File: src/rtl/ram_pin_arbiter.sv
// ram_pin_arbiter: shares the nibble-serial RAM pins between the PPU (priority) and a host port
module ram_pin_arbiter #(
   parameter int RAM_PINS     = 4,
   parameter int ADDR_BITS    = 16,
   parameter int DATA_BITS    = 16,
   parameter int LATENCY      = 2,
   parameter int STARVE_LIMIT = 8
) (
   input  logic                 clk,
   input  logic                 rst_n,
   input  logic                 ppu_req,
   input  logic [ADDR_BITS-1:0] ppu_addr,
   output logic                 ppu_gnt,
   output logic [DATA_BITS-1:0] ppu_data,
   output logic                 ppu_valid,
   input  logic                 host_req,
   input  logic [ADDR_BITS-1:0] host_addr,
   output logic                 host_gnt,
   output logic [DATA_BITS-1:0] host_data,
   output logic                 host_valid,
   output logic [RAM_PINS-1:0]  addr_pins,
   input  logic [RAM_PINS-1:0]  data_pins
);
   localparam int N_A   = ADDR_BITS / RAM_PINS;
   localparam int N_D   = DATA_BITS / RAM_PINS;
   localparam int L_END = LATENCY > 0 ? LATENCY - 1 : 0;
   localparam int C_AD  = N_A > N_D ? N_A : N_D;
   localparam int C_MAX = C_AD > LATENCY ? C_AD : LATENCY;
   localparam int CW    = $clog2(C_MAX + 1);
   localparam int SW    = $clog2(STARVE_LIMIT + 1);
   typedef enum logic [2:0] {IDLE, HDR, ADDR, WAIT, DATA, DONE} state_t;
   state_t               state;
   logic [CW-1:0]        cnt;
   logic [SW-1:0]        starve;
   logic                 owner;
   logic [ADDR_BITS-1:0] a_sr;
   logic [DATA_BITS-1:0] d_sr;
   logic [DATA_BITS-1:0] d_nx;
   logic                 ppu_win;
   logic                 host_win;
   assign ppu_win  = ppu_req && !(starve == SW'(STARVE_LIMIT) && host_req);
   assign host_win = host_req && !ppu_win;
   assign d_nx     = (d_sr << RAM_PINS) | DATA_BITS'(data_pins);
   // transaction sequencer: arbitration, header, address shift-out, turnaround, data shift-in, delivery
   always_ff @(posedge clk) begin
      if (!rst_n) begin
         state      <= IDLE;
         addr_pins  <= '0;
         ppu_gnt    <= 1'b0;
         host_gnt   <= 1'b0;
         ppu_valid  <= 1'b0;
         host_valid <= 1'b0;
         ppu_data   <= '0;
         host_data  <= '0;
         starve     <= '0;
         owner      <= 1'b0;
         cnt        <= '0;
         a_sr       <= '0;
         d_sr       <= '0;
      end else begin
         ppu_gnt    <= 1'b0;
         host_gnt   <= 1'b0;
         ppu_valid  <= 1'b0;
         host_valid <= 1'b0;
         case (state)
            IDLE, DONE: begin
               addr_pins <= '0;
               state     <= IDLE;
               if (ppu_win || host_win) begin
                  state     <= HDR;
                  addr_pins <= RAM_PINS'(1);
                  owner     <= host_win;
                  a_sr      <= host_win ? host_addr : ppu_addr;
                  ppu_gnt   <= ppu_win;
                  host_gnt  <= host_win;
                  if (host_win)
                     starve <= '0;
                  else if (host_req && starve != SW'(STARVE_LIMIT))
                     starve <= starve + 1'b1;
               end
            end
            HDR: begin
               state     <= ADDR;
               cnt       <= '0;
               addr_pins <= a_sr[ADDR_BITS-1 -: RAM_PINS];
               a_sr      <= a_sr << RAM_PINS;
            end
            ADDR: begin
               if (cnt == CW'(N_A - 1)) begin
                  addr_pins <= '0;
                  cnt       <= '0;
                  state     <= LATENCY == 0 ? DATA : WAIT;
               end else begin
                  addr_pins <= a_sr[ADDR_BITS-1 -: RAM_PINS];
                  a_sr      <= a_sr << RAM_PINS;
                  cnt       <= cnt + 1'b1;
               end
            end
            WAIT: begin
               addr_pins <= '0;
               cnt       <= cnt == CW'(L_END) ? '0 : cnt + 1'b1;
               state     <= cnt == CW'(L_END) ? DATA : WAIT;
            end
            DATA: begin
               addr_pins <= '0;
               d_sr      <= d_nx;
               if (cnt == CW'(N_D - 1)) begin
                  state <= DONE;
                  cnt   <= '0;
                  if (owner) begin
                     host_data  <= d_nx;
                     host_valid <= 1'b1;
                  end else begin
                     ppu_data  <= d_nx;
                     ppu_valid <= 1'b1;
                  end
               end else begin
                  cnt <= cnt + 1'b1;
               end
            end
            default: begin
               state     <= IDLE;
               addr_pins <= '0;
            end
         endcase
      end
   end
endmodule

File: config.mk
export PLATFORM = asap7
export DESIGN_NAME = ram_pin_arbiter
export DESIGN_NICKNAME = d
export VERILOG_FILES = /design/src/rtl/ram_pin_arbiter.sv
export SDC_FILE = /design/constraint.sdc
export NUM_CORES = 1
export LEC_CHECK = 0
export BUFFER_PORTS_ARGS = -buffer_cell BUFx2_ASAP7_75t_R
export CAP_MARGIN = 5
export CORE_MARGIN = 1.2
export CORE_UTILIZATION = 57
export CORNER = WC
export CTS_BUF_LIST = BUFx16f_ASAP7_75t_R
export CTS_CLUSTER_DIAMETER = 40
export DETAILED_ROUTE_END_ITERATION = 10
export PLACE_DENSITY = 0.81
export SETUP_SLACK_MARGIN = 2.0
export SLEW_MARGIN = 20
export SYNTH_ARGS = -nofsm -noshare
export SYNTH_HDL_FRONTEND = slang
export SYNTH_SLANG_ARGS = --single-unit
File: constraint.sdc
# times in ps, capacitances in fF
create_clock -name clk -period 510 [get_ports clk]
set_input_delay 51 -clock clk [delete_from_list [all_inputs] [get_ports clk]]
set_output_delay 51 -clock clk [all_outputs]
set_load 2 [all_outputs]
After elaboration in Yosys (flattened, before gate mapping)
Index checks and enable logic that the tools add are counted.

storage, ports and cells
  bits in registers = 79
  input bits = 40
  word-level logic and storage cells = 70
  output and inout bits = 40

operators by class
  bitwise logic cells = 2
  muxes and demuxes = 19
  add/sub/neg operators = 2
  equality and inequality tests = 13
  reductions and logical operators = 21

operators by type and width
  operator                                                                number
  16-bit 2-to-1 mux                                                       3
  16-bit case mux with 3 select lines                                     1
  3-bit AND reduction                                                     6
  16-bit by 4-bit bitwise OR with 16-bit output                           1
  3-bit 2-to-1 mux                                                        5
  3-bit case mux with 5 select lines                                      1
  4-bit 2-to-1 mux                                                        3
  4-bit case mux with 3 select lines                                      1
  3-bit by 2-bit equality test with 1-bit output (second input constant)  3
  3-bit case mux with 3 select lines                                      1
  2-bit != test (second input constant)                                   4
  3-bit by 1-bit equality test with 1-bit output (second input constant)  2
  3-bit equality test (second input constant)                             2
  3-bit nonzero test                                                      2
  4-bit by 1-bit adder with 4-bit output (second input constant)          1
  4-bit equality test (second input constant)                             1
  1-bit logical AND                                                       4
  1-bit 2-to-1 mux                                                        4
  4-bit != test (second input constant)                                   1
  2-bit AND reduction                                                     2
  2-bit OR reduction                                                      2
  3-bit by 1-bit adder with 3-bit output (second input constant)          1
  3-bit zero test                                                         1
  1-bit zero test                                                         2
  other kinds (3)                                                         3

Logic depth before layout (Yosys ltp)
Gate-level depths: netlist of run 1.

  depth after elaboration = 9
  mapped depth = 8
  depth with buffers taken out = 4

Least setup slack after synthesis of run 1
OpenSTA, ideal clock, no wires.

  kind = flip-flop to flip-flop
  start point = reg cnt[0]
  end point = reg host_data[4]
  setup time = 26.8 ps
  path buffers = 3
  period minus slack after synthesis = 397.3 ps
  setup slack = 112.7 ps
  stages on the path, launching flop included = 8
  arrival time = 370.4 ps
  data required time = 483.2 ps
  path through = DFFHQNx1 > OR2x2 > OR5x1 > BUFx6f > BUFx12f > NAND2x1 > OA211x2 > BUFx6f

between the ends
  word-level cells in the longest chain between the ends = 2

ends and longest elaborated chain
  what                                            line  RTL
  from (decl)                                     33    logic [CW-1:0] cnt;
  from (signal assigned)                          96    cnt <= cnt + 1'b1;
  from (signal assigned)                          101   cnt <= cnt == CW'(L_END) ? '0 : cnt + 1'b1;
  from (signal assigned)                          118   cnt <= cnt + 1'b1;
  3-bit by 2-bit equality test with 1-bit output  107   if (cnt == CW'(N_D - 1)) begin
  3-bit AND reduction (no source line)            -
  to (signal assigned)                            111   host_data <= d_nx;
  to (decl)                                       19    output logic [DATA_BITS-1:0] host_data,

No other way between the ends.
A chain may end at the register's enable or synchronous reset.

Final worst setup path of run 1
  start point = reg state[1]
  end point = reg ppu_data[0]

between the ends
  word-level cells in the longest chain between the ends = 2

ends and longest elaborated chain
  what                                  line  RTL
  from (decl)                           32    state_t state;
  from (signal assigned)                92    state <= LATENCY == 0 ? DATA : WAIT;
  from (signal assigned)                102   state <= cnt == CW'(L_END) ? DATA : WAIT;
  3-bit equality test                   65    case (state)
  3-bit AND reduction (no source line)  -
  to (signal assigned)                  114   ppu_data <= d_nx;
  to (decl)                             14    output logic [DATA_BITS-1:0] ppu_data,

No other way between the ends.

==> reports/metrics.cfg, run 1 <==
[cells_and_area]
syn2layout_area_growth_pct = 6.07
insertedDiodeCount = 0
final_nets = 581
commonest_cells_after_routing_fill_and_taps_aside = 85 x BUFx2_ASAP7_75t_R, 79 x DFFHQNx1_ASAP7_75t_R, 78 x INVx1_ASAP7_75t_R
final_cell_area_um2 = 70.6
mostFrequentLayoutCell = BUFx2_ASAP7_75t_R
final_core_utilization_pct = 62.4
final-instance-count-excl-fill = 624
post_route_cells_drive_above_1_share_pct = 44.7

[drt]
drt_first_iter_violations = 118
vias_per_cell = 6.98
postRouteAntennaNets = 0
drc = 0
drtPass1Iterations = 4
routed_length_per_instance_um = 1.86
route.final.wire_length_um = 1160
detailroute.via_count = 4356

[worst_hold_path]
worst_min_delay_path_category = in2reg

[timing]
final-setup-viol-count = 0
final-max-slew-violation-count = 0
min_period_over_period_pct = 93.5
final_total_negative_setup_slack_ps = 0
fmax_ghz = 2.10
layout_min_cycle_time_ps = 477
relSlewSlack_pct = 38.3
fin_worst_skew_ps = 6.35
rsz0062_at_grt = false
finalHoldViolCount = 0
worst_slew_pin_slew_ps = 197

[logic_synthesis]
syn-mean-instance-area_um2 = 0.127
synth-seq-cells = 79
synthCells = 524
synth_area_um2 = 66.5
synth.lib_cells_used.distinct = 34
synth_top_cell_area_share_pct = 34.6
seq_area_frac_synth_pct = 34.6
yosys-top-cells-area = DFFHQNx1_ASAP7_75t_R 35%, OA211x2_ASAP7_75t_R 9.1%, AND2x2_ASAP7_75t_R 6.3%
synthesis.nets = 564
synthesis.yosys.warnings = 1
synth_area_leader_cell = DFFHQNx1_ASAP7_75t_R

[power_and_ir_drop]
power.ir.vdd_worst_v = 0.00370
power_density_mw_per_mm2 = 6260
total_power_mw = 0.442
leak_pwr_nw = 925

[place]
place.detailed.instances = 608
finalWeightedCongestion = 0.560
io_buffers = 79
placed_area_um2 = 66.8
place.detailed.hpwl_um = 846

[run]
maxCapViolCount = 0

[clock_tree]
ctsHtreeMaxLevel = 3
clock_latency_on_the_worst_skew_pair_ps = 68
cts_tree = built
cts-root-to-sink-buffers = 2
cts_root_buffer = BUFx16f_ASAP7_75t_R
hold_buffers = 0
postCtsSetupRepairBufs = 0
tritoncts.num_buffers = 9
clkSlewWorstSetupHoldPaths_ps = 18
cts_num_sinks = 79
postCtsResizedCells = 0

[floorplanning]
die_width_um = 13.2
core_um2 = 113
i_o_pins = 80
fp-row-count = 39
die_area_um2 = 174
floorplan.die.height_um = 13.2
floorplan.initialDensity_pct = 58.8

[global_route]
globalRoutem2Util_pct = 20.2
grt_util_all_layers_pct = 8.10
wire_length_of_the_first_global_routing_pass_um = 1900
grt_pass1_vias = 4087
global_route.usage.m3_pct = 13.7
grt-ovfl-total = 0
globalRoute.busiestLayer = M2
grt_max_degree = 88
global_route.usage.m4_pct = 3.32

[setup_path]
timing_worst_setup_path_type = reg2reg
critical_path.max_fanout = 14
setup.worst_path.end_class = register
crit_path_launch_type = register
cp_data_required_time_ps = 567
timing.critical_path.arrival_ps = 534

[run_status]
status = complete, no violations

## cell usage after synthesis
cell                  count
AND2x2_ASAP7_75t_R       48
AND2x4_ASAP7_75t_R        1
AND3x1_ASAP7_75t_R       20
AND4x1_ASAP7_75t_R        6
AND5x1_ASAP7_75t_R        6
AO211x2_ASAP7_75t_R       4
AO21x1_ASAP7_75t_R        7
AO221x1_ASAP7_75t_R      15
AO221x2_ASAP7_75t_R       9
AO31x2_ASAP7_75t_R        2
AO32x1_ASAP7_75t_R        1
AOI211x1_ASAP7_75t_R     13
AOI21x1_ASAP7_75t_R       1
BUFx12f_ASAP7_75t_R       5
BUFx2_ASAP7_75t_R        40
BUFx3_ASAP7_75t_R        20
BUFx6f_ASAP7_75t_R       18
DFFHQNx1_ASAP7_75t_R     79
INVx1_ASAP7_75t_R        78
NAND2x1_ASAP7_75t_R      42
NAND2x2_ASAP7_75t_R       1
NAND3x1_ASAP7_75t_R       1
NOR2x1_ASAP7_75t_R        9
NOR3x1_ASAP7_75t_R        2
OA211x2_ASAP7_75t_R      52
OA21x2_ASAP7_75t_R        4
OA31x2_ASAP7_75t_R        2
OAI21x1_ASAP7_75t_R       3
OR2x2_ASAP7_75t_R        10
OR3x1_ASAP7_75t_R        16
OR4x1_ASAP7_75t_R         1
OR5x1_ASAP7_75t_R         2
XNOR2x2_ASAP7_75t_R       4
XOR2x2_ASAP7_75t_R        2
## cell families after synthesis
kind of cell              count (synthesis)  synth area share (%)
AOI/OAI and AO/OA                       113                  23.2
xor gates and xnor gates                  6                  1.45
buffers and inverters                   161                  18.1
DFF                                      79                  34.6
and+or+nand+nor                         165                  22.7
## critical path: stages (launching register included)
cell and delay, ps:
DFFHQNx1_ASAP7_75t_R 151, NAND2x2_ASAP7_75t_R 57, OR5x1_ASAP7_75t_R 141, OR2x2_ASAP7_75t_R 59
OA211x2_ASAP7_75t_R 54
## sequential cells by signal (all words and copies together) (netlist names)
signal / cells
a_sr: 16
host_data: 16
ppu_data: 16
d_sr: 12
addr_pins: 4
starve: 4
cnt: 3
state: 3
host_gnt: 1
host_valid: 1
owner: 1
ppu_gnt: 1
ppu_valid: 1
## report_power, final
| part | switching [mW] | total, mW | internal [mW] | leakage, nW |
|---|---|---|---|---|
| clock | 0.0672 | 0.169 | 0.101 | 75.4 |
| sequential | 0.00903 | 0.175 | 0.165 | 203 |
| combinational | 0.0552 | 0.0985 | 0.0426 | 647 |
| total | 0.132 | 0.442 | 0.309 | 925 |
## cell type report
cell class | instances | area [um^2]
multi-input cells | 284 | 31.5
clock buffers | 9 | 2.89
inverters | 78 | 3.41
repair buffers | 89 | 6.58
flip-flops and latches | 79 | 23.0
fillers | 575 | 42.6
clock inverters | 7 | 0.904
well taps | 78 | 2.27
## final timing paths
kind	from	end	slack (ps)	cells past startpoint
worst max-delay path	state[1]$_SDFFE_PN0P_	ppu_data[0]$_SDFFE_PN0P_	33	4
worst max register to register	state[1]$_SDFFE_PN0P_	ppu_data[0]$_SDFFE_PN0P_	33	4
worst min-delay path	data_pins[1]	host_data[1]$_SDFFE_PN0P_	42	2
worst min register to register	a_sr[12]$_SDFFE_PN0P_	addr_pins[0]$_SDFF_PN0_	77	1
## per-layer routing
layer | vias up | wire, um
M7 | - | 0
M6 | 0 | 0
M5 | 0 | 51
M4 | 55 | 125
M3 | 293 | 508
M2 | 2247 | 473
M1 | 1761 | -
## through the flow
step / setup WS (ps) / hold WS [ps]
global placement: 50.9 / 76.2
CTS: 37.2 / 42.3
global route: 21.5 / 41.5
finish: 32.9 / 42.4
floorplan: 113 / 73.8
detailed placement: 44.0 / 76.1
No activity file was read; power rests on OpenSTA's default activity.
==> run 2: changes to the inputs <==
- CTS_CLUSTER_SIZE: not set -> 25
- clock period: 510 -> 494 ps (I/O delays scaled with it)
==> run 2 against run 1 <==
  * Count of clock-buffer cells in the layout up 3
  * Maximum frequency up 7.9%
  * Clock skew down 1.5 ps
  * Critical path type unchanged
  * Via count up 1.4%
==> reports/metrics.cfg, run 2 (synthesis gave the netlist of run 1 again) <==
[drt]
dr_wl_m4_um = 118
drtPass1Iterations = 4
vias_per_cell = 7.06
routed_length_per_instance_um = 1.84
postRouteAntennaNets = 0
detailroute.via_count = 4417
top_layer_used = M5
route.m3.wl_um = 501
drc = 0
routedLengthm2_um = 486
drt_first_iter_violations = 170
route.final.wire_length_um = 1150

[timing]
finalHoldViolCount = 0
final-max-slew-violation-count = 0
min_period_over_period_pct = 89.5
final_total_negative_setup_slack_ps = 0
worst_slew_pin_slew_ps = 170
relSlewSlack_pct = 46.9
layout_min_cycle_time_ps = 442
rsz0062_at_grt = false
fin_worst_skew_ps = 4.82
fmax_ghz = 2.26
final-setup-viol-count = 0

[cells_and_area]
final_nets = 583
fillCellCount = 579
mostFrequentLayoutCell = BUFx2_ASAP7_75t_R
syn2layout_area_growth_pct = 6.75
reg.largest.list = a_sr (16), host_data (16), ppu_data (16)
post_route_cells_drive_above_1_share_pct = 44.5
multi_input_comb_area_um2 = 31.5
final_cell_area_um2 = 71.0
insertedDiodeCount = 0
storage_cell_area_um2 = 23.0
commonest_cells_after_routing_fill_and_taps_aside = 87 x BUFx2_ASAP7_75t_R, 80 x INVx1_ASAP7_75t_R, 79 x DFFHQNx1_ASAP7_75t_R

[worst_hold_path]
min_from = data_pins[1]
min_delay_path_depth = 2
worstHoldEndpoint = host_data[1]$_SDFFE_PN0P_
worst_min_delay_path_category = in2reg

[setup_path]
timing_worst_setup_path_type = reg2reg
r2r_start = state[0]$_SDFFE_PN0P_
setup.worst_path.end_class = register
critical_path.max_fanout = 13
cp_data_required_time_ps = 537
regToRegEndpoint = a_sr[15]$_SDFFE_PN0P_
worst-r2r-cell-count = 4
crit_path_launch_type = register
reg2reg_slack_ps = 52
timing.critical_path.arrival_ps = 485

[global_route]
grt_util_all_layers_pct = 8.05
grt_max_degree = 59
grt-ovfl-total = 0
grt_pass1_vias = 4094
wire_length_of_the_first_global_routing_pass_um = 1900

[power_and_ir_drop]
power.ir.vdd_worst_v = 0.00363
leak_pwr_nw = 940
power_density_mw_per_mm2 = 6740

[floorplanning]
core_um2 = 113
die_width_um = 13.2
die_area_um2 = 174
i_o_pins = 80
floorplan.die.height_um = 13.2
floorplan.initialDensity_pct = 58.8
fp-row-count = 39

[clock_tree]
cts_tree = built
clock_latency_on_the_worst_skew_pair_ps = 66
postCtsSetupRepairBufs = 0
cts-root-to-sink-buffers = 2
cts_num_sinks = 79
clkSlewWorstSetupHoldPaths_ps = 16
ctsHtreeMaxLevel = 3
tritoncts.num_buffers = 9
postCtsResizedCells = 0
cts_root_buffer = BUFx16f_ASAP7_75t_R
hold_buffers = 0

[place]
placed_area_um2 = 66.9
finalWeightedCongestion = 0.547
place.detailed.hpwl_um = 829
io_buffers = 79

[run]
maxCapViolCount = 0

[run_status]
status = complete, no violations

run 2: where the power goes:
part	switching [mW]	leakage [nW]	internal (mW)	total, mW
registers	0.00898	203	0.171	0.180
logic	0.0577	649	0.0453	0.104
clock network	0.0627	88.0	0.132	0.194
run 2: through the flow:
| step | cells | setup WS [ps] | power [mW] | utilization (%) | hold WS (ps) |
|---|---|---|---|---|---|
| 6_report | 626 | 51.9 | 0.478 | 62.8 | 41.8 |
| 5_1_grt | 626 | 41.6 | 0.490 | 62.8 | 39.1 |
| 4_1_cts | 626 | 57.5 | 0.479 | 62.8 | 40.8 |
| 3_5_place_dp | 610 | 58.1 | 0.287 | 59.1 | 78.3 |
| 3_3_place_gp | 610 | 66.4 | 0.285 | 59.1 | 77.1 |
| 2_1_floorplan | 524 | 96.7 | 0.279 | - | 73.8 |
run 2: routing by layer:
| metal | GRT usage (%) | vias to the layer above |
|---|---|---|
| M3 | 14.0 | 274 |
| M4 | 3.38 | 57 |
| M5 | 2.74 | 0 |
| M2 | 19.6 | 2321 |
| M7 | 0 | - |
| M1 | - | 1765 |
| M6 | 0 | 0 |
run 2: final cells by class:
cell class	instances	area share [%]
clock buffer	12	5.42
clock inverter	4	0.349
inverter	78	4.80
multi-input combinational	284	44.3
sequential	79	32.4
tap	78	3.20
timing repair buffer	91	9.46
run 2: worst max-delay path by stage:
stage                                     start                         to  slack, ps
after global routing      state[0]$_SDFFE_PN0P_      a_sr[15]$_SDFFE_PN0P_         42
final                     state[0]$_SDFFE_PN0P_      a_sr[15]$_SDFFE_PN0P_         52
after detailed placement  state[0]$_SDFFE_PN0P_      a_sr[11]$_SDFFE_PN0P_         58
after floorplan             cnt[0]$_SDFFE_PN0P_  host_data[4]$_SDFFE_PN0P_         97
after global placement    state[0]$_SDFFE_PN0P_      a_sr[15]$_SDFFE_PN0P_         66
after CTS                 state[0]$_SDFFE_PN0P_      a_sr[15]$_SDFFE_PN0P_         57
run 2: worst max-delay path, cell delays in order, from the launching register on:
cell,delay [ps]
DFFHQNx1_ASAP7_75t_R,135
XNOR2x2_ASAP7_75t_R,69
AND3x1_ASAP7_75t_R,74
AND2x2_ASAP7_75t_R,73
AO221x2_ASAP7_75t_R,63
==> run 3: changes to the inputs <==
==> constraint.sdc (replaced) <==
# times in ps, capacitances in fF
create_clock -name clk -period 494 [get_ports clk]
set_input_delay 123.5 -clock clk [delete_from_list [all_inputs] [get_ports clk]]
set_output_delay 123.5 -clock clk [all_outputs]
set_load 2 [all_outputs]
==> run 3 against run 2 <==
  * Register-to-register slack worse by 7 ps
  * Maximum frequency fell by 1.6%
  * Via count grew 0.66%
  * Sequential power barely moved
  * Die area unchanged
  * Hold slack better by 34 ps
  * Combinational power is essentially flat
  * Cell area shrank 0.10%
  * Critical path type unchanged
==> reports/metrics.cfg, run 3 (synthesis gave the netlist of run 1 again) <==
[setup_path]
timing.critical_path.slowest_stage_cell = DFFHQNx1_ASAP7_75t_R
worstSetupStartpoint = state[0]$_SDFFE_PN0P_
regToRegEndpoint = a_sr[10]$_SDFFE_PN0P_
crit_path_launch_type = register
crit_chain = XNOR2x2 > AND3x1 > AND2x2 > AO221x2
critical_path.max_fanout = 13
critPathMaxStageDelay_ps = 137
worst-r2r-cell-count = 4
timing_worst_setup_path_type = reg2reg
cp_data_required_time_ps = 537
r2r_start = state[0]$_SDFFE_PN0P_
reg2reg_slack_ps = 45
timing.critical_path.arrival_ps = 492
crit_end = a_sr[10]$_SDFFE_PN0P_
setup.worst_path.end_class = register

[cells_and_area]
final_cell_area_um2 = 70.9
syn2layout_area_growth_pct = 6.64
commonest_cells_after_routing_fill_and_taps_aside = 90 x BUFx2_ASAP7_75t_R, 80 x INVx1_ASAP7_75t_R, 79 x DFFHQNx1_ASAP7_75t_R
insertedDiodeCount = 0
post_route_cells_drive_above_1_share_pct = 44.7
reg.largest.list = a_sr (16), host_data (16), ppu_data (16)
final-instance-count-excl-fill = 628
fillCellCount = 574
final_nets = 585
mostFrequentLayoutCell = BUFx2_ASAP7_75t_R

[place]
finalWeightedCongestion = 0.543
io_buffers = 79
place.detailed.instances = 612
place.detailed.hpwl_um = 854
placed_area_um2 = 67.1

[drt]
route.final.wire_length_um = 1170
vias_per_cell = 7.08
detailroute.via_count = 4446
dr_wl_m4_um = 118
route.m3.wl_um = 531
routed_length_per_instance_um = 1.87
drc = 0
postRouteAntennaNets = 0
drtPass1Iterations = 4
routedLengthm2_um = 472
drt_first_iter_violations = 172

[timing]
fin_worst_skew_ps = 4.48
worst_slew_pin_slew_ps = 180
layout_min_cycle_time_ps = 449
fmax_ghz = 2.23
finalHoldWorstSlack_ps = 76.3
finalHoldViolCount = 0
final-setup-viol-count = 0
rsz0062_at_grt = false
final_total_negative_setup_slack_ps = 0
relSlewSlack_pct = 43.7
min_period_over_period_pct = 90.9
final-max-slew-violation-count = 0

[floorplanning]
i_o_pins = 80
floorplan.die.height_um = 13.2
die_width_um = 13.2
floorplan.initialDensity_pct = 58.8
core_um2 = 113
die_area_um2 = 174
fp-row-count = 39

[power_and_ir_drop]
leak_pwr_nw = 937
power.ir.vdd_worst_v = 0.00379
power_density_mw_per_mm2 = 6610
total_power_mw = 0.469

[global_route]
wire_length_of_the_first_global_routing_pass_um = 1900
grt_max_degree = 88
grt_util_all_layers_pct = 8.06
grt_pass1_vias = 4124
grt-ovfl-total = 0

[clock_tree]
ctsHtreeMaxLevel = 3
cts_num_sinks = 79
cts_tree = built
hold_buffers = 0
cts-root-to-sink-buffers = 2
clkSlewWorstSetupHoldPaths_ps = 15
tritoncts.num_buffers = 9
clock_latency_on_the_worst_skew_pair_ps = 65
postCtsSetupRepairBufs = 0
postCtsResizedCells = 0
cts_root_buffer = BUFx16f_ASAP7_75t_R

[worst_hold_path]
min_delay_path_depth = 1
worst_min_delay_path_category = reg2reg

[run]
maxCapViolCount = 0

[run_status]
status = complete, no violations

[run 3: changes by cell type in the layout (fill, tap and decap cells not counted), sizes merged]
cell,previous run,this run
INV,82,83
BUF,103,104
[run 3: layout make-up]
type	instances	area [um^2]	area share, %
Multi-Input combinational cell	284	31.5	44.4
Sequential cell	79	23.0	32.5
Timing Repair Buffer	93	6.88	9.70
Clock buffer	11	3.53	4.97
Inverter	78	3.41	4.81
Tap cell	78	2.27	3.21
Clock inverter	5	0.335	0.473
[run 3: worst min path at each step]
stage                           from                 endpoint  slack [ps]
2_1_floorplan  a_sr[12]$_SDFFE_PN0P_  addr_pins[0]$_SDFF_PN0_          74
3_3_place_gp   a_sr[12]$_SDFFE_PN0P_  addr_pins[0]$_SDFF_PN0_          77
3_5_place_dp   a_sr[12]$_SDFFE_PN0P_  addr_pins[0]$_SDFF_PN0_          77
4_1_cts        a_sr[13]$_SDFFE_PN0P_  addr_pins[1]$_SDFF_PN0_          77
5_1_grt        a_sr[13]$_SDFFE_PN0P_  addr_pins[1]$_SDFF_PN0_          81
6_report       a_sr[13]$_SDFFE_PN0P_  addr_pins[1]$_SDFF_PN0_          76
[run 3: where the power goes]
part | internal (mW) | switching, mW | total, mW
sequential | 0.171 | 0.00744 | 0.179
combinational | 0.0454 | 0.0599 | 0.106
clock | 0.122 | 0.0623 | 0.184
total | 0.338 | 0.130 | 0.469
[run 3: metal layers]
layer | vias up | global-route usage, % | share of wire [%]
M5 | 0 | 3.18 | 4.4
M3 | 304 | 14.5 | 45
M2 | 2318 | 19.3 | 40
M4 | 55 | 2.64 | 10
M7 | - | 0 | 0
M1 | 1769 | - | -
M6 | 0 | 0 | 0
[run 3: per-stage QoR]
| stage | setup slack (ps) | util (%) |
|---|---|---|
| floorplan | 91.1 | - |
| global placement | 62.3 | 59.3 |
| detailed placement | 50.8 | 59.3 |
| CTS | 55.5 | 62.7 |
| global route | 38.8 | 62.7 |
| finish | 44.9 | 62.7 |
[run 3: worst max-delay path: cells and delay by family (launching register included)]
kind,cells,cell delay [ps]
AOI/OAI and AO/OA,1,64
and+or+nand+nor,2,152
xor gates and xnor gates,1,71
DFF,1,137
